This design was run with a modified .lib file in place of the original IHP SG13G2 PDK's. Gate delays, capacitances and power were changed (see the excerpt below), so these are not the results of the original IHP SG13G2. The PDK's .lef, .gds and wire RC files are unchanged.

File: src/rtl/hex_disp_pkg.sv
// hex_disp_pkg: segment table, blank pattern and scan state type shared by the hex scan controller
package hex_disp_pkg;
  localparam logic [6:0] SEG_BLANK = 7'h7F;
  localparam logic [6:0] SEG_TABLE [16] = '{
    7'h40, 7'h79, 7'h24, 7'h30, 7'h19, 7'h12, 7'h02, 7'h78,
    7'h00, 7'h10, 7'h08, 7'h03, 7'h46, 7'h21, 7'h06, 7'h0E
  };
  typedef enum logic {BLANK, SHOW} scan_state_t;
  function automatic logic [6:0] seg_of(input logic [3:0] nib);
    return SEG_TABLE[nib];
  endfunction
endpackage

File: src/rtl/hex_seg_decode.sv
// hex_seg_decode: nibble to active-low gfedcba segment pattern
module hex_seg_decode
  import hex_disp_pkg::*;
(
  input  logic [3:0] nib_i,
  output logic [6:0] seg_o
);
  assign seg_o = seg_of(nib_i);
endmodule

File: src/rtl/hex_scan_ctrl.sv
// hex_scan_ctrl: tear-free multiplexed 7-segment scan controller; HEX_SCAN_BLINK_EN adds per-digit blinking
module hex_scan_ctrl
  import hex_disp_pkg::*;
#(
  parameter int DIGITS    = 4,
  parameter int SCAN_DIV  = 50000,
  parameter int BLANK_CYC = 500
`ifdef HEX_SCAN_BLINK_EN
  ,
  parameter int BLINK_FRAMES = 32
`endif
) (
  input  logic                  clk,
  input  logic                  rst,
  input  logic                  load_valid,
  output logic                  load_ready,
  input  logic [4*DIGITS-1:0]   load_data,
  input  logic [DIGITS-1:0]     load_mask,
`ifdef HEX_SCAN_BLINK_EN
  input  logic [DIGITS-1:0]     blink_mask,
`endif
  output logic [6:0]            seg_n,
  output logic [DIGITS-1:0]     dig_en_n,
  output logic                  frame_done
);
  localparam int MAXC = (SCAN_DIV > BLANK_CYC) ? SCAN_DIV : BLANK_CYC;
  localparam int CW = $clog2(MAXC + 1);
  localparam int IW = (DIGITS > 1) ? $clog2(DIGITS) : 1;
  localparam logic NO_BLANK = (BLANK_CYC == 0);
  localparam logic [CW-1:0] SHOW_LAST = CW'(SCAN_DIV - 1);
  localparam logic [CW-1:0] BLANK_LAST = CW'(NO_BLANK ? 0 : BLANK_CYC - 1);
  localparam logic [IW-1:0] IDX_LAST = IW'(DIGITS - 1);
  scan_state_t state_q, state_d;
  logic [CW-1:0] cnt_q, cnt_d;
  logic [IW-1:0] idx_q, idx_d;
  logic [4*DIGITS-1:0] act_word_q, pend_word_q;
  logic [DIGITS-1:0] act_mask_q, pend_mask_q, dig_en_q, dig_en_d;
  logic pend_full_q;
  logic [6:0] seg_q, seg_d, seg_dec;
  logic slot_end, boundary, accept, blink_off, lit;
  logic [3:0] nib;
  hex_seg_decode u_dec (.nib_i(nib), .seg_o(seg_dec));
`ifdef HEX_SCAN_BLINK_EN
  localparam int FW = $clog2(BLINK_FRAMES + 1);
  localparam logic [FW-1:0] F_LAST = FW'(BLINK_FRAMES - 1);
  logic [FW-1:0] fcnt_q;
  logic phase_q;
  assign blink_off = phase_q & blink_mask[idx_q];
  // Blink phase flips after every BLINK_FRAMES completed frames
  always_ff @(posedge clk) begin
    if (rst) begin
      fcnt_q  <= '0;
      phase_q <= 1'b0;
    end else if (boundary) begin
      fcnt_q  <= (fcnt_q == F_LAST) ? '0 : fcnt_q + 1'b1;
      phase_q <= phase_q ^ (fcnt_q == F_LAST);
    end
  end
`else
  assign blink_off = 1'b0;
`endif
  // Slot sequencing and the per-cycle output pattern for the current slot
  always_comb begin
    slot_end = (state_q == SHOW) ? (cnt_q == SHOW_LAST) : (cnt_q == BLANK_LAST);
    state_d  = !slot_end ? state_q : ((state_q == SHOW && !NO_BLANK) ? BLANK : SHOW);
    cnt_d    = slot_end ? '0 : cnt_q + 1'b1;
    idx_d    = (slot_end && state_q == SHOW) ? ((idx_q == IDX_LAST) ? '0 : idx_q + 1'b1) : idx_q;
    boundary = (state_q == SHOW) && slot_end && (idx_q == IDX_LAST);
    accept   = load_valid && !pend_full_q;
    nib      = act_word_q[{idx_q, 2'b00} +: 4];
    lit      = (state_q == SHOW) && act_mask_q[idx_q] && !blink_off;
    seg_d    = lit ? seg_dec : SEG_BLANK;
    dig_en_d = lit ? ~(DIGITS'(1) << idx_q) : '1;
  end
  // Scan state, pending/active word handoff at frame boundaries, registered outputs
  always_ff @(posedge clk) begin
    if (rst) begin
      state_q     <= NO_BLANK ? SHOW : BLANK;
      cnt_q       <= '0;
      idx_q       <= '0;
      act_word_q  <= '0;
      act_mask_q  <= '0;
      pend_word_q <= '0;
      pend_mask_q <= '0;
      pend_full_q <= 1'b0;
      seg_q       <= SEG_BLANK;
      dig_en_q    <= '1;
    end else begin
      state_q     <= state_d;
      cnt_q       <= cnt_d;
      idx_q       <= idx_d;
      pend_full_q <= accept | (pend_full_q & !boundary);
      seg_q       <= seg_d;
      dig_en_q    <= dig_en_d;
      if (boundary && pend_full_q) begin
        act_word_q <= pend_word_q;
        act_mask_q <= pend_mask_q;
      end
      if (accept) begin
        pend_word_q <= load_data;
        pend_mask_q <= load_mask;
      end
    end
  end
  assign load_ready = !pend_full_q;
  assign seg_n      = seg_q;
  assign dig_en_n   = dig_en_q;
  assign frame_done = boundary;
endmodule

File: config.mk
export PLATFORM = ihp-sg13g2
export DESIGN_NAME = hex_scan_ctrl
export DESIGN_NICKNAME = d
export VERILOG_FILES = /design/src/rtl/hex_disp_pkg.sv /design/src/rtl/hex_seg_decode.sv /design/src/rtl/hex_scan_ctrl.sv
export SDC_FILE = /design/constraint.sdc
export NUM_CORES = 1
export LEC_CHECK = 0
export BUFFER_PORTS_ARGS = -buffer_cell sg13g2_buf_2
export CORE_ASPECT_RATIO = 0.7
export CORE_MARGIN = 20
export CORE_UTILIZATION = 60
export DETAILED_ROUTE_END_ITERATION = 6
export LIB_FILES = /design/modified/sg13g2_stdcell_typ_1p20V_25C.lib
export PLACE_DENSITY = 0.84
export SETUP_SLACK_MARGIN = 0.2
export SLEW_MARGIN = 20
export SYNTH_ARGS = -nofsm -noshare
export SYNTH_HDL_FRONTEND = slang
export SYNTH_SLANG_ARGS = --single-unit
File: constraint.sdc
create_clock -name clk -period 4.8 [get_ports clk]
set_input_delay 0 -clock clk [delete_from_list [all_inputs] [get_ports clk]]
set_output_delay 0 -clock clk [all_outputs]
set_load 0.01 [all_outputs]
File: ihp-sg13g2_excerpts/config.mk
# Some lines of ihp-sg13g2/config.mk
# The design's config.mk overrides what is set with ?=.
export DONT_USE_CELLS += \
sg13g2_lgcp_1 \
sg13g2_sighold \
sg13g2_slgcp_1 \
sg13g2_dfrbp_2
export CORE_MARGIN ?= 17.5
export PLACE_DENSITY ?= 0.65
export MIN_ROUTING_LAYER    ?= Metal2
export MAX_ROUTING_LAYER    ?= Metal5
File: ihp-sg13g2_excerpts/tech.lef
# Some lines of ihp-sg13g2/lef/sg13g2_tech.lef
LAYER Metal1
  TYPE ROUTING ;
  DIRECTION HORIZONTAL ;
  PITCH 0.42 ;
  WIDTH 0.16 ;
END Metal1
LAYER Metal2
  TYPE ROUTING ;
  DIRECTION VERTICAL ;
  PITCH 0.48 ;
  WIDTH 0.20 ;
END Metal2
LAYER Metal3
  TYPE ROUTING ;
  DIRECTION HORIZONTAL ;
  PITCH 0.42 ;
  WIDTH 0.20 ;
END Metal3
LAYER Metal4
  TYPE ROUTING ;
  DIRECTION VERTICAL ;
  PITCH 0.48 ;
  WIDTH 0.20 ;
END Metal4
LAYER Metal5
  TYPE ROUTING ;
  DIRECTION HORIZONTAL ;
  PITCH 0.42 ;
  WIDTH 0.20 ;
END Metal5
# Some lines of ihp-sg13g2/lef/sg13g2_stdcell.lef
SITE CoreSite
  CLASS CORE ;
  SIZE 0.48 BY 3.78 ;
END CoreSite
File: ihp-sg13g2_excerpts/setRC.tcl
# Some lines of ihp-sg13g2/setRC.tcl
# kohm/um and pF/um, for estimates until the routed wires are extracted.
set_layer_rc -layer Metal2 -resistance 2.53519E-03 -capacitance 1.69121E-04
set_layer_rc -layer Metal3 -resistance 1.54329E-03 -capacitance 1.82832E-04
set_layer_rc -layer Metal4 -resistance 6.31424E-04 -capacitance 1.66454E-04
set_layer_rc -layer Metal5 -resistance 6.84051E-04 -capacitance 8.57431E-05
set_wire_rc -signal -resistance 2.07259E-03 -capacitance 1.73072E-04
set_wire_rc -clock -resistance 2.48603E-03 -capacitance 1.44812E-04
File: ihp-sg13g2_excerpts/modified/cells.lib
/* modified .lib: these are not the original PDK's values */
/* Excerpt of the modified library that the flow read. Cells: for some kinds of gate, the type with
   the most instances after synthesis of the first run. Some cells of the worst setup path after
   layout of the first run are included. Some of that path's arcs have their delay table, with only
   the index points near the path's slews and loads. The other tables are samples, cut to their
   first index points. Other cells, attributes and tables are omitted. */
/* /design/modified/sg13g2_stdcell_typ_1p20V_25C.lib (modified) */
library (sg13g2_stdcell_typ_1p20V_25C) {
  delay_model : table_lookup;
  capacitive_load_unit (1,pf);
  leakage_power_unit : "1pW";
  time_unit : "1ns";
  voltage_unit : "1V";
  input_threshold_pct_fall : 50;
  input_threshold_pct_rise : 50;
  nom_voltage : 1.2;
  output_threshold_pct_fall : 50;
  output_threshold_pct_rise : 50;
  slew_lower_threshold_pct_fall : 20;
  slew_lower_threshold_pct_rise : 20;
  slew_upper_threshold_pct_fall : 80;
  slew_upper_threshold_pct_rise : 80;
  power_lut_template (POWER_7x7ds1) {
    variable_1 : input_transition_time;
    variable_2 : total_output_net_capacitance;
  }
  lu_table_template (TIMING_DELAY_7x7ds1) {
    variable_1 : input_net_transition;
    variable_2 : total_output_net_capacitance;
  }
  power_lut_template (passive_POWER_7x1ds1) {
    variable_1 : input_transition_time;
  }
  cell (sg13g2_a21oi_1) {
    area : 9.072;
    cell_leakage_power : 66.3967;
    pin (Y) {
      direction : "output";
      function : "!((A1*A2)+B1)";
      timing () {
        related_pin : "A1";
        timing_sense : negative_unate;
        timing_type : combinational;
        cell_fall (TIMING_DELAY_7x7ds1) {
          index_1 ("0.0966, 0.174");
          index_2 ("0.001, 0.0234, 0.039");
          values ( \
            "0.105008, 0.269719, 0.368563", \
            "0.132905, 0.326251, 0.430594" \
          );
        }
      }
      internal_power () {
        related_pin : "B1";
        rise_power (POWER_7x7ds1) {
          index_1 ("0.0186, 0.0966, 0.174");
          index_2 ("0.001, 0.0234, 0.039");
          values ( \
            "0.00282212, 0.00338519, 0.00333325", \
            "0.00274732, 0.00307201, 0.00313245", \
            "0.00294111, 0.00297568, 0.00305056" \
          );
        }
      }
    }
    pin (A1) {
      direction : "input";
      capacitance : 0.00316462;
    }
    pin (A2) {
      direction : "input";
      capacitance : 0.00320196;
    }
    pin (B1) {
      direction : "input";
      capacitance : 0.0030222;
    }
  }
  cell (sg13g2_and4_1) {
    area : 14.5152;
    cell_leakage_power : 124.565;
    pin (X) {
      direction : "output";
      function : "(A*B*C*D)";
      timing () {
        related_pin : "C";
        timing_sense : positive_unate;
        timing_type : combinational;
        cell_rise (TIMING_DELAY_7x7ds1) {
          index_1 ("0.3294, 0.6408");
          index_2 ("0.001, 0.0234");
          values ( \
            "0.206359, 0.288901", \
            "0.253985, 0.341698" \
          );
        }
      }
    }
    pin (A) {
      direction : "input";
      capacitance : 0.00241717;
    }
    pin (B) {
      direction : "input";
      capacitance : 0.00254571;
    }
    pin (C) {
      direction : "input";
      capacitance : 0.00254101;
    }
    pin (D) {
      direction : "input";
      capacitance : 0.00254913;
    }
  }
  cell (sg13g2_buf_1) {
    area : 7.2576;
    cell_leakage_power : 81.6346;
    pin (X) {
      direction : "output";
      function : "A";
      timing () {
        related_pin : "A";
        timing_sense : positive_unate;
        timing_type : combinational;
        cell_fall (TIMING_DELAY_7x7ds1) {
          index_1 ("0.0966, 0.174, 0.3294");
          index_2 ("0.001, 0.0234, 0.039");
          values ( \
            "0.11369, 0.189041, 0.235523", \
            "0.14021, 0.217407, 0.264034", \
            "0.176524, 0.258803, 0.305304" \
          );
        }
      }
    }
    pin (A) {
      direction : "input";
      capacitance : 0.00190125;
    }
  }
  cell (sg13g2_dfrbpq_1) {
    area : 48.9888;
    cell_leakage_power : 372.677;
    pin (Q) {
      direction : "output";
      function : "IQ";
      timing () {
        related_pin : "CLK";
        timing_sense : non_unate;
        timing_type : rising_edge;
        cell_fall (TIMING_DELAY_7x7ds1) {
          index_1 ("0.0186, 0.0966, 0.174");
          index_2 ("0.001, 0.0234, 0.039");
          values ( \
            "0.134228, 0.181933, 0.212046", \
            "0.166948, 0.214762, 0.244995", \
            "0.188944, 0.236733, 0.266933" \
          );
        }
      }
    }
    pin (CLK) {
      direction : "input";
      capacitance : 0.00321283;
      internal_power () {
        rise_power (passive_POWER_7x1ds1) {
          index_1 ("0.0186, 0.0966");
          values ( \
            "0.0115991, 0.0111935" \
          );
        }
      }
    }
    pin (D) {
      direction : "input";
      capacitance : 0.00164676;
    }
    pin (RESET_B) {
      direction : "input";
      capacitance : 0.00590053;
    }
    ff (IQ,IQN) {
      clear : "RESET_B'";
      clocked_on : "CLK";
      next_state : "D";
    }
  }
  cell (sg13g2_inv_1) {
    area : 5.4432;
    cell_leakage_power : 28.9815;
    pin (Y) {
      direction : "output";
      function : "!(A)";
      timing () {
        related_pin : "A";
        timing_sense : negative_unate;
        timing_type : combinational;
        cell_rise (TIMING_DELAY_7x7ds1) {
          index_1 ("0.0186, 0.0966, 0.174");
          index_2 ("0.001, 0.0234, 0.039");
          values ( \
            "0.0298188, 0.123101, 0.185799", \
            "0.0577584, 0.1847, 0.249896", \
            "0.071716, 0.233493, 0.306294" \
          );
        }
      }
    }
    pin (A) {
      direction : "input";
      capacitance : 0.00329757;
    }
  }
  cell (sg13g2_mux4_1) {
    area : 38.1024;
    cell_leakage_power : 278.985;
    pin (X) {
      direction : "output";
      function : "(A0*(!S0*!S1))+(A1*(S0*!S1))+(A2*(!S0*S1))+(A3*(S0*S1))";
      timing () {
        related_pin : "A0";
        timing_sense : positive_unate;
        timing_type : combinational;
        cell_rise (TIMING_DELAY_7x7ds1) {
          index_1 ("0.0186, 0.0966, 0.174");
          index_2 ("0.001, 0.0234");
          values ( \
            "0.144368, 0.228034", \
            "0.178968, 0.262776", \
            "0.207903, 0.292706" \
          );
        }
      }
    }
    pin (A0) {
      direction : "input";
      capacitance : 0.00255981;
    }
    pin (A1) {
      direction : "input";
      capacitance : 0.00253896;
    }
    pin (A2) {
      direction : "input";
      capacitance : 0.00255857;
    }
    pin (A3) {
      direction : "input";
      capacitance : 0.00261539;
    }
    pin (S0) {
      direction : "input";
      capacitance : 0.00758888;
    }
    pin (S1) {
      direction : "input";
      capacitance : 0.00461661;
    }
  }
  cell (sg13g2_nand2_1) {
    area : 7.2576;
    cell_leakage_power : 46.31;
    pin (Y) {
      direction : "output";
      function : "!(A*B)";
      timing () {
        related_pin : "B";
        timing_sense : negative_unate;
        timing_type : combinational;
        cell_rise (TIMING_DELAY_7x7ds1) {
          index_1 ("0.0186, 0.0966, 0.174");
          index_2 ("0.001, 0.0234, 0.039");
          values ( \
            "0.0407778, 0.138965, 0.205645", \
            "0.0804444, 0.205548, 0.27414", \
            "0.101544, 0.258874, 0.334878" \
          );
        }
      }
      internal_power () {
        related_pin : "B";
        rise_power (POWER_7x7ds1) {
          index_1 ("0.0186, 0.0966, 0.174");
          index_2 ("0.001, 0.0234, 0.039");
          values ( \
            "0.00285804, 0.00307421, 0.00303805", \
            "0.00263453, 0.00287476, 0.00288238", \
            "0.00280498, 0.00278441, 0.00283878" \
          );
        }
      }
    }
    pin (A) {
      direction : "input";
      capacitance : 0.00259734;
    }
    pin (B) {
      direction : "input";
      capacitance : 0.00268031;
    }
  }
  cell (sg13g2_nand4_1) {
    area : 10.8864;
    pin (Y) {
      direction : "output";
      function : "!(A*B*C*D)";
      timing () {
        related_pin : "C";
        timing_sense : negative_unate;
        timing_type : combinational;
        cell_fall (TIMING_DELAY_7x7ds1) {
          index_1 ("0.0186, 0.0966");
          index_2 ("0.001, 0.0234");
          values ( \
            "0.121952, 0.395956", \
            "0.161454, 0.442137" \
          );
        }
      }
    }
    pin (A) {
      direction : "input";
      capacitance : 0.00258393;
    }
    pin (B) {
      direction : "input";
      capacitance : 0.00270931;
    }
    pin (C) {
      direction : "input";
      capacitance : 0.00272616;
    }
    pin (D) {
      direction : "input";
      capacitance : 0.00269941;
    }
  }
  cell (sg13g2_nor2_1) {
    area : 7.2576;
    cell_leakage_power : 46.4372;
    pin (Y) {
      direction : "output";
      function : "!(A+B)";
    }
    pin (A) {
      direction : "input";
      capacitance : 0.00258458;
    }
    pin (B) {
      direction : "input";
      capacitance : 0.0024812;
    }
  }
  cell (sg13g2_nor4_1) {
    area : 10.8864;
    pin (Y) {
      direction : "output";
      function : "!(A+B+C+D)";
      timing () {
        related_pin : "A";
        timing_sense : negative_unate;
        timing_type : combinational;
        cell_rise (TIMING_DELAY_7x7ds1) {
          index_1 ("0.0186, 0.0966");
          index_2 ("0.001, 0.0234");
          values ( \
            "0.184233, 0.608337", \
            "0.224446, 0.64979" \
          );
        }
      }
    }
    pin (A) {
      direction : "input";
      capacitance : 0.00253874;
    }
    pin (B) {
      direction : "input";
      capacitance : 0.00255255;
    }
    pin (C) {
      direction : "input";
      capacitance : 0.00252648;
    }
    pin (D) {
      direction : "input";
      capacitance : 0.0024077;
    }
  }
  cell (sg13g2_o21ai_1) {
    area : 9.072;
    cell_leakage_power : 101.312;
    pin (Y) {
      direction : "output";
      function : "!((A1+A2)*B1)";
      timing () {
        related_pin : "A1";
        timing_sense : negative_unate;
        timing_type : combinational;
        cell_rise (TIMING_DELAY_7x7ds1) {
          index_1 ("0.0186, 0.0966, 0.174");
          index_2 ("0.001, 0.0234");
          values ( \
            "0.0668415, 0.223627", \
            "0.0953483, 0.256032", \
            "0.113884, 0.283765" \
          );
        }
      }
    }
    pin (A1) {
      direction : "input";
      capacitance : 0.00289953;
    }
    pin (A2) {
      direction : "input";
      capacitance : 0.00287292;
    }
    pin (B1) {
      direction : "input";
      capacitance : 0.00276028;
    }
  }
  cell (sg13g2_or2_1) {
    area : 9.072;
    cell_leakage_power : 57.4475;
    pin (X) {
      direction : "output";
      function : "(A+B)";
      timing () {
        related_pin : "A";
        timing_sense : positive_unate;
        timing_type : combinational;
        cell_rise (TIMING_DELAY_7x7ds1) {
          index_1 ("0.0186, 0.0966");
          index_2 ("0.001, 0.0234");
          values ( \
            "0.0918777, 0.199416", \
            "0.152455, 0.260846" \
          );
        }
      }
    }
    pin (A) {
      direction : "input";
      capacitance : 0.00241938;
    }
    pin (B) {
      direction : "input";
      capacitance : 0.00225118;
    }
  }
  cell (sg13g2_tiehi) {
    area : 7.2576;
    cell_leakage_power : 30.775;
    pin (L_HI) {
      direction : "output";
      function : "1";
    }
  }
  cell (sg13g2_xor2_1) {
    area : 14.5152;
    cell_leakage_power : 138.613;
    pin (X) {
      direction : "output";
      function : "(A^B)";
      timing () {
        related_pin : "A";
        timing_sense : non_unate;
        timing_type : combinational;
        cell_rise (TIMING_DELAY_7x7ds1) {
          index_1 ("0.0186, 0.0966, 0.174");
          index_2 ("0.001, 0.0234");
          values ( \
            "0.0704714, 0.2288", \
            "0.104808, 0.26852", \
            "0.12582, 0.301956" \
          );
        }
      }
    }
    pin (A) {
      direction : "input";
      capacitance : 0.00637725;
    }
    pin (B) {
      direction : "input";
      capacitance : 0.00570053;
    }
  }
}
The following results are with the modified .lib, not the original.
; After elaboration in Yosys (flattened, before gate mapping)
; Memories as Yosys holds them, arrays and structs flattened. A register that Yosys moved wholly into a read port is not among the register bits.
; Index checks and enable logic that the tools add are counted.
[classes]
addsub = 2
order_cmp = 1
n_eq_ne = 3
n_shift = 2
n_mux = 5
bitwise = 5
n_reduce_logical = 9
[ops]
columns = op, n
row1 = "16-bit by 1-bit adder with 16-bit output, second input constant", 1
row2 = "16-bit == test, second input constant", 1
row3 = "16-bit by 9-bit == test with 1-bit output, second input constant", 1
row4 = 16-bit by 5-bit indexed part select with 4-bit output, 1
row5 = 1-bit logical AND, 5
row6 = 4-bit inverter with 5-bit output, 1
row7 = 4-bit inverter, 1
row8 = 2-bit OR reduction, 2
row9 = "1-bit by 2-bit << shifter with 4-bit output, first input constant", 1
row10 = "2-bit by 3-bit < comparator with 1-bit output, second input constant", 1
row11 = 1-bit 2-to-1 mux, 3
row12 = "2-bit by 1-bit adder with 2-bit output, second input constant", 1
row13 = 1-bit binary-select mux with 2-bit select, 1
row14 = "2-bit == test, second input constant", 1
row15 = 1-bit logical NOT, 2
row16 = 2-bit 2-to-1 mux, 1
row17 = 1-bit AND, 1
row18 = 1-bit inverter, 1
row19 = 1-bit OR, 1
[totals]
regBits = 64
mem_bits_ro = 112
elab_cells = 37
memories = 1
[memory_table]
columns = memory, depth, word_bits, read_ports, rd_ports_with_merged_regs, wr, line_no
row1 = (name not given), 16, 7, 1, 1, 0, hex_disp_pkg.sv:10  ; return SEG_TABLE[nib];

; Longest topological paths before layout
; Gate-level depths: netlist of the first run.
[logic_depth]
ltp_word = 7
depth_mapped = 8
depth_no_buf = 5

; Cells and area by module
; From an unflattened synthesis of the first run, not the netlist that was laid out.
[unflattened]
cells_unflattened = 353
hier_area_um2 = 6203.4
[by_module_without_submodules]
columns = mod, instances, cells_each, area_each_um2, seq_area_each_um2
row1 = hex_scan_ctrl, 1, 314, 5729.9, 3478.2
row2 = hex_seg_decode, 1, 39, 473.5, 0.0

; Least setup slack after synthesis of the first run
; Ideal clock, no wire load.
[synth_timing]
path_type = reg2reg
from = register cnt_q[2]
to = register cnt_q[15]
setup_ns = 0.113
arrival_time_ns = 1.536
setup_slack_ns = 3.151
path_stages_with_launch = 6
path_buffers = 0
synth_period_minus_slack_ns = 1.649
cell_sequence = dfrbpq_1 -> nand4_1 -> nor4_2 -> nand4_1 -> xor2_1 -> nor2_2
[synth_between]
elab_chain_cells = 3
word_cells_on_any_way = 5
[synth_rtl]
columns = item, line_no
row1 = from (decl), hex_scan_ctrl.sv:34  ; logic [CW-1:0] cnt_q, cnt_d;
row2 = from (signal assigned), hex_scan_ctrl.sv:90  ; cnt_q <= cnt_d;
row3 = branches (longest 3 deep; another with 16-bit by 1-bit adder with 16-bit output), -
; Parallel ways; which one is timed is not known.
; A chain may end at the register's enable or synchronous reset.

; Worst setup path in the final report of the first run
[layout_timing]
from = register cnt_q[10]
to = register act_word_q[10]
[layout_between]
elab_chain_cells = 5
word_cells_on_any_way = 6
[layout_rtl]
columns = item, line_no
row1 = 16-bit by 9-bit == test with 1-bit output or 16-bit == test (tied branches), hex_scan_ctrl.sv:64  ; slot_end = (state_q == SHOW) ? (cnt_q == SHOW_LAST) : (cnt_q == BLANK_LAST);
row2 = 1-bit 2-to-1 mux *, hex_scan_ctrl.sv:64
row3 = 1-bit logical AND * (2 in a row), hex_scan_ctrl.sv:68  ; boundary = (state_q == SHOW) && slot_end && (idx_q == IDX_LAST);
row4 = 1-bit logical AND *, hex_scan_ctrl.sv:95  ; if (boundary && pend_full_q) begin
row5 = to (signal assigned), hex_scan_ctrl.sv:96  ; act_word_q <= pend_word_q;
row6 = to (decl), hex_scan_ctrl.sv:36  ; logic [4*DIGITS-1:0] act_word_q, pend_word_q;
; Mark *: on every way between the ends. The rest lies on a longest branch, timed or not.

; The excerpt's cells in the synthesized netlist of the first run
[synth_cells_by_type]
columns = cell, n, total_area_um2
row1 = nand2_1, 100, 725.8
row2 = dfrbpq_1, 71, 3478.2
row3 = a21oi_1, 44, 399.2
row4 = nor2_1, 27, 196.0
row5 = buf_1, 18, 130.6
row6 = xor2_1, 12, 174.2
row7 = nand4_1, 8, 87.1
row8 = o21ai_1, 6, 54.4
row9 = mux4_1, 5, 190.5
row10 = and4_1, 4, 58.1
row11 = inv_1, 4, 21.8
row12 = or2_1, 3, 27.2
row13 = nor4_1, 1, 10.9
row14 = tiehi, 1, 7.3
row15 = other types (14), 41, 446.3
row16 = total, 345, 6007.5

; Slew, load and delay along the final worst setup path of the first run
; With extracted wires. A load is pins plus wire; the timer also models wire resistance, so a delay can differ from the table's value at that load.
[layout_path_start]
path_type = reg2reg
launch_clock_arrival_ns = 0.4270
[layout_arcs]
columns = cell, pins, edge_in_out, wire_delay_in_ns, input_transition_ns, load_cap_pF, cell_delay_ns, out_arrival_ns
row1 = dfrbpq_1, CLK -> Q, rise -> fall, 0.0000, 0.0462, 0.0208, 0.1880, 0.6149
row2 = nor4_1, A -> Y, fall -> rise, 0.0000, 0.0622, 0.0101, 0.3787, 0.9937
row3 = and4_1, C -> X, rise -> rise, 0.0002, 0.3516, 0.0173, 0.2700, 1.2638
row4 = nand4_1, C -> Y, rise -> fall, 0.0002, 0.0916, 0.0091, 0.2605, 1.5245
row5 = buf_1, A -> X, fall -> fall, 0.0001, 0.2379, 0.0329, 0.2624, 1.7869
row6 = buf_1, A -> X, fall -> fall, 0.0002, 0.1450, 0.0218, 0.2010, 1.9881
row7 = buf_1, A -> X, fall -> fall, 0.0003, 0.1027, 0.0320, 0.2167, 2.2051
row8 = nand2_1, B -> Y, fall -> rise, 0.0006, 0.1399, 0.0111, 0.1568, 2.3626
row9 = a21oi_1, A1 -> Y, rise -> fall, 0.0002, 0.1186, 0.0095, 0.1782, 2.5409
[layout_path_end]
arrival_time_ns = 2.5411
t_required_ns = 5.1030
setup_slack_ns = 2.5619

The following results are with the modified .lib, not the original.
==> results.cfg, run 1 <==
[power_and_ir_drop]
static-leakage-power_nw = 100
power.ir.vdd_worst_uv = 2590
power_density_nw_per_um2 = 177
post-layout-total-power_mw = 1.36

[timing]
setup_viol_count_final = 0
clock.fmax_ghz = 0.447
final_tns_setup_ns = 0
finalClockSkew_ns = 0.00792
slew_viol_final = 0
setup_repair_after_global_routing_missed_its_margin = false
hold_viol_final = 0
drv_fanout = 1
finalCritPeriodShare_pct = 46.6
relSlewSlack_pct = 79.8
period_needed_ns = 2.24
worst-slew-pin-transition_ns = 0.507

[clock_network]
postCtsSetupRepairBufs = 0
holdBufCountCts = 22
cts.htree.levels = 4
root_buffer = sg13g2_buf_4
tritoncts.num_buffers = 17
cts_num_sinks = 71
ctsLongestPathBuffers = 2
worstSkewPairLatency_ns = 0.43
postcts_resize_cnt = 0
tritoncts = built
clkSlewWorstSetupHoldPaths_ns = 0.05

[yosys]
area_of_the_mapped_netlist_um2 = 6010
synth_area_per_cell_um2 = 17.4
synth_cell_type_count = 28
synthCells = 345
ys_warn_count = 1
ys_ff_latch = 71
ys_seq_area_share_pct = 57.9

[flow_run]
drv.max_cap_violation_count = 0

[floorplan]
floorplan.initialDensity_pct = 63.6
core_area_um2 = 9450
n_tap_cell = 0
io-pin-count = 36
floorplan.die.width_um = 160
chipHeight_um = 124
design.die.area_um2 = 19700
row_count = 21

[route]
drt_first_pass_iters = 4
route.vias.total = 2714
route.final.wire_length_um = 10300
route.detailed.wl_per_inst_um = 20.5
metal4_length_um = 265
routed-wl-metal3_um = 4720
highest_layer = Metal4
drc = 0
via_density_per_instance = 5.41
drt-metal2-wl_um = 5290
first_iteration_detailed_routing_drc_count = 112
number_of_nets_with_antenna_violations_after_detailed_routing = 0

[worst_setup_path]
arrival_time_of_data_at_the_critical_path_endpoint_ns = 2.54
worstPathMaxFanout = 8
setup.worst_path.end_class = flop
worst_setup_path_start_kind = flop
cp_data_required_time_ns = 5.10
worst-setup-path-type = reg -> reg

[global_routing]
globalRouteTotalUtil_pct = 7.48
pin_count_of_the_biggest_net_entering_global_routing = 17
gr-total-overflow = 0
antenna_found_initial = 0
number_of_global_route_vias_before_repair = 2826
wire_length_of_the_first_global_routing_pass_um = 16900

[min_path]
timing.hold.worst.class = in -> reg

[run_status]
violations_in_the_final_reports = max-fanout violations
run_status = finished with violations

[final_layout]
layout-drive-gt1-share_pct = 10.8
diodes = 0
ff_latch_area_um2 = 3480
multi_input_comb_area_um2 = 2350
areaGrowthSynthToFinish_pct = 27.5
nNetsFinal = 518
fillers = 355
layout.cells.most_common = sg13g2_nand2_1
most-common-layout-cells = sg13g2_nand2_1, sg13g2_dfrbpq_1, sg13g2_tiehi

[placed_design]
gpl.final_weighted_congestion = 0.519
dp_hpwl_um = 7400
place.port_buffers = 35
final timing paths:
| check | slack (ns) | end | cells past startpoint | from |
|---|---|---|---|---|
| worst min-delay path | 0.23 | cnt_q[0]$_SDFF_PP0_ | 3 | rst |
| worst max-delay path | 2.56 | act_word_q[10]$_SDFFE_PP0P_ | 8 | cnt_q[10]$_SDFF_PP0_ |
| worst min register to register | 0.29 | cnt_q[0]$_SDFF_PP0_ | 1 | cnt_q[0]$_SDFF_PP0_ |
| worst max register to register | 2.56 | act_word_q[10]$_SDFFE_PP0P_ | 8 | cnt_q[10]$_SDFF_PP0_ |
flip-flops by register name (all words and copies together), names as in the netlist:
register / count
state_q: 1
idx_q: 2
pend_full_q: 1
act_word_q: 16
seg_n: 7
pend_mask_q: 4
act_mask_q: 4
pend_word_q: 16
cnt_q: 16
dig_en_n: 4
stage by stage:
stage	utilization (%)	area [um^2]	hold WS, ns	worst slack, ns	cells
after floorplan	-	6520	0.146	3.15	415
after global routing	81.0	7660	0.234	2.29	502
after global placement	72.6	6860	0.171	2.84	454
after CTS	81.0	7660	0.222	2.68	502
final	81.0	7660	0.230	2.56	502
after detailed placement	72.6	6860	0.170	2.72	454
critical path, stage by stage (launching register included):
cell and delay, ns:
sg13g2_dfrbpq_1 0.19, sg13g2_nor4_1 0.38, sg13g2_and4_1 0.27, sg13g2_nand4_1 0.26, sg13g2_buf_1 0.26, sg13g2_buf_1 0.20, sg13g2_buf_1 0.22, sg13g2_nand2_1 0.16
sg13g2_a21oi_1 0.18
where the power goes:
group	switching (mW)	total (mW)	internal (mW)
clock network	0.165	0.463	0.298
registers	0.00458	0.842	0.837
logic	0.0251	0.0508	0.0256
cell type report:
type | instances | area share, %
Multi-Input combinational cell | 249 | 30.7
Clock buffer | 17 | 5.12
Inverter | 4 | 0.284
Tie cell | 71 | 6.73
Timing Repair Buffer | 81 | 11.1
Sequential cell | 71 | 45.4
Clock inverter | 9 | 0.640
logic make-up after synthesis:
logic type | count (synthesis) | synth area share (%)
other cells | 1 | 0.121
simple gates | 172 | 23.2
buf+inv | 24 | 2.84
mux | 5 | 3.17
flops | 71 | 57.9
compound gates | 54 | 8.43
xor+xnor | 18 | 4.35
Yosys cell counts:
library cell | number | share of area (%)
sg13g2_nand2_1 | 100 | 12
sg13g2_dfrbpq_1 | 71 | 58
sg13g2_a21oi_1 | 44 | 6.6
sg13g2_nor2_1 | 27 | 3.3
sg13g2_buf_1 | 18 | 2.2
sg13g2_xor2_1 | 12 | 2.9
sg13g2_nand4_1 | 8 | 1.4
sg13g2_nand2b_1 | 6 | 0.91
sg13g2_o21ai_1 | 6 | 0.91
sg13g2_xnor2_1 | 6 | 1.4
sg13g2_mux4_1 | 5 | 3.2
sg13g2_nand3_1 | 5 | 0.76
sg13g2_nor2b_1 | 5 | 0.76
sg13g2_nor3_1 | 5 | 0.76
sg13g2_and4_1 | 4 | 0.97
sg13g2_inv_1 | 4 | 0.36
sg13g2_a21o_1 | 3 | 0.63
sg13g2_and2_1 | 3 | 0.45
sg13g2_or2_1 | 3 | 0.45
sg13g2_buf_2 | 2 | 0.30
sg13g2_a221oi_1 | 1 | 0.24
sg13g2_and3_1 | 1 | 0.21
sg13g2_nand3b_1 | 1 | 0.21
sg13g2_nor2_2 | 1 | 0.18
sg13g2_nor4_1 | 1 | 0.18
sg13g2_nor4_2 | 1 | 0.36
sg13g2_or3_1 | 1 | 0.21
sg13g2_tiehi | 1 | 0.12
routing by layer:
| layer | vias up | track usage (%) |
|---|---|---|
| Metal1 | 1452 | - |
| Metal4 | 0 | 0 |
| Metal2 | 1215 | 18.7 |
| Metal5 | - | 0 |
| Metal3 | 47 | 12.0 |
No activity file was read; power rests on OpenSTA's default activity.
==> inputs of run 2 (changes only) <==
--- a/config.mk
+++ b/config.mk
@@ -8,10 +8,10 @@
 export BUFFER_PORTS_ARGS = -buffer_cell sg13g2_buf_2
 export CORE_ASPECT_RATIO = 0.7
 export CORE_MARGIN = 20
-export CORE_UTILIZATION = 60
+export CORE_UTILIZATION = 58
 export DETAILED_ROUTE_END_ITERATION = 6
 export LIB_FILES = /design/modified/sg13g2_stdcell_typ_1p20V_25C.lib
-export PLACE_DENSITY = 0.84
+export PLACE_DENSITY = 0.82
 export SETUP_SLACK_MARGIN = 0.2
 export SLEW_MARGIN = 20
 export SYNTH_ARGS = -nofsm -noshare
==> constraint.sdc (replaced) <==
create_clock -name clk -period 2.09 [get_ports clk]
set_input_delay 0 -clock clk [delete_from_list [all_inputs] [get_ports clk]]
set_output_delay 0 -clock clk [all_outputs]
set_load 0.01 [all_outputs]
The following results are with the modified .lib, not the original.
==> results.cfg, run 2 (same netlist as run 1, synthesis figures left out) <==
[timing]
clock.fmax_ghz = 0.564
period_needed_ns = 1.77
relSlewSlack_pct = 81.5
hold_viol_final = 0
finalClockSkew_ns = 0.00562
final_tns_setup_ns = 0
setup_viol_count_final = 0
finalCritPeriodShare_pct = 84.8
slew_viol_final = 0
worst-slew-pin-transition_ns = 0.464
setup_repair_after_global_routing_missed_its_margin = false
finalHoldWorstSlack_ns = 0.298
drv_fanout = 1
final.setup.worst_slack_ns = 0.318

[worst_setup_path]
cpMaxStageDelayCell = sg13g2_nor4_2
worst_setup_path_start_kind = flop
cpMostUsedCell = sg13g2_nand4_1
arrival_time_of_data_at_the_critical_path_endpoint_ns = 2.09
r2r_cells = 5
worst-setup-path-type = reg -> reg
crit_family = simple AND/OR/NAND/NOR gates
setup.worst_path.end_class = flop
critical_path.reg2reg.endpoint = cnt_q[15]$_SDFF_PP0_
cp_data_required_time_ns = 2.41
reg2reg_slack_ns = 0.32
regToRegStartpoint = cnt_q[3]$_SDFF_PP0_
critPathBufInv = 0
critPathMaxStageDelay_ns = 0.52
worstPathMaxFanout = 6
worstPathCellList = nand4_1 > nor4_2 > nand4_1 > xor2_1 > nor2_2

[min_path]
hold_depth = 3
timing.hold.worst.class = in -> reg
hp-start = rst
holdPathEnd = idx_q[1]$_SDFFE_PP0P_

[power_and_ir_drop]
power_density_nw_per_um2 = 403
static-leakage-power_nw = 103
power.ir.vdd_worst_uv = 2860

[final_layout]
most-common-layout-cells = sg13g2_nand2_1, sg13g2_dfrbpq_1, sg13g2_tiehi
finalNonFillerCells = 507
fillers = 390
largest_registers_in_the_final_layout = act_word_q x16, cnt_q x16, pend_word_q x16
diodes = 0
finish.utilization_pct = 80.0
layout.cells.most_common = sg13g2_nand2_1
nNetsFinal = 523
layout-drive-gt1-share_pct = 11.2
multi_input_comb_area_um2 = 2360
ff_latch_area_um2 = 3480
areaGrowthSynthToFinish_pct = 28.3

[route]
drc = 0
first_iteration_detailed_routing_drc_count = 95
metal4_length_um = 132
route.final.wire_length_um = 10000
drt-metal2-wl_um = 5100
route.detailed.wl_per_inst_um = 19.8
route.vias.total = 2623
via_density_per_instance = 5.17
routed-wl-metal3_um = 4810
number_of_nets_with_antenna_violations_after_detailed_routing = 0
drt_first_pass_iters = 4

[clock_network]
worstSkewPairLatency_ns = 0.44
tritoncts = built
ctsLongestPathBuffers = 2
cts_num_sinks = 71
cts.htree.levels = 4
tritoncts.num_buffers = 17
clkSlewWorstSetupHoldPaths_ns = 0.05
root_buffer = sg13g2_buf_4

[floorplan]
floorplan.initialDensity_pct = 62.3
core_area_um2 = 9640
floorplan.die.width_um = 162
chipHeight_um = 125
design.die.area_um2 = 20200
io-pin-count = 36
n_tap_cell = 0
row_count = 21

[global_routing]
globalRouteTotalUtil_pct = 7.09
wire_length_of_the_first_global_routing_pass_um = 16300
pin_count_of_the_biggest_net_entering_global_routing = 17
number_of_global_route_vias_before_repair = 2903
antenna_found_initial = 0
gr-total-overflow = 0

[run_status]
violations_in_the_final_reports = max-fanout violations
run_status = finished with violations

[flow_run]
drv.max_cap_violation_count = 0

[placed_design]
worst_setup_slack_after_placement_ns = 0.219
gpl.final_weighted_congestion = 0.508
place.port_buffers = 35
placedCellCount = 455
dp_hpwl_um = 7380
run 2: cell count changes in the layout (fill, tap and decap cells not counted), sizes merged:
cell and change:
buf +5
run 2: worst max-delay path by stage:
stage,cells past startpoint,endpoint,from
floorplan,5,cnt_q[15]$_SDFF_PP0_,cnt_q[2]$_SDFF_PP0_
global placement,6,cnt_q[12]$_SDFF_PP0_,cnt_q[10]$_SDFF_PP0_
detailed placement,6,cnt_q[14]$_SDFF_PP0_,cnt_q[10]$_SDFF_PP0_
CTS,6,cnt_q[14]$_SDFF_PP0_,cnt_q[10]$_SDFF_PP0_
global route,5,frame_done,cnt_q[10]$_SDFF_PP0_
finish,5,cnt_q[15]$_SDFF_PP0_,cnt_q[3]$_SDFF_PP0_
run 2: cell type report:
type / instances / share of cell area [%]
tie: 71 / 6.68
sequential: 71 / 45.1
inverter: 4 / 0.282
clock buffer: 17 / 5.08
multi-input combinational: 249 / 30.7
timing repair buffer: 86 / 11.5
clock inverter: 9 / 0.635
run 2: metrics by stage:
step           area, um^2  total power, mW
2_1_floorplan        6520             2.01
3_3_place_gp         6870             2.04
3_5_place_dp         6870             2.04
4_1_cts              7670             3.11
5_1_grt              7710             3.20
6_report             7710             3.11
run 2: layer usage:
layer | track usage (%) | share of wire [%]
Metal2 | 16.6 | 51
Metal3 | 12.2 | 48
Metal4 | 0 | 1.3
Metal5 | 0 | 0
run 2: worst register-to-register path, stage delays in order (launching register included):
cell	delay, ns
sg13g2_dfrbpq_1	0.22
sg13g2_nand4_1	0.29
sg13g2_nor4_2	0.52
sg13g2_nand4_1	0.36
sg13g2_xor2_1	0.19
sg13g2_nor2_2	0.09
run 2: repair_timing:
| item | CTS | global route |
|---|---|---|
| endpoints found under the setup margin | 0 | 17 |
| hold buffers | 22 | 0 |
| endpoints found under the hold margin | 24 | 0 |
| resized for setup | 0 | 2 |
| setup buffers | 0 | 4 |
run 2: where the power goes:
| group | switching, mW | internal, mW | total (mW) |
|---|---|---|---|
| Sequential | 0.0107 | 1.92 | 1.93 |
| Combinational | 0.0559 | 0.0595 | 0.115 |
| Clock | 0.372 | 0.685 | 1.06 |
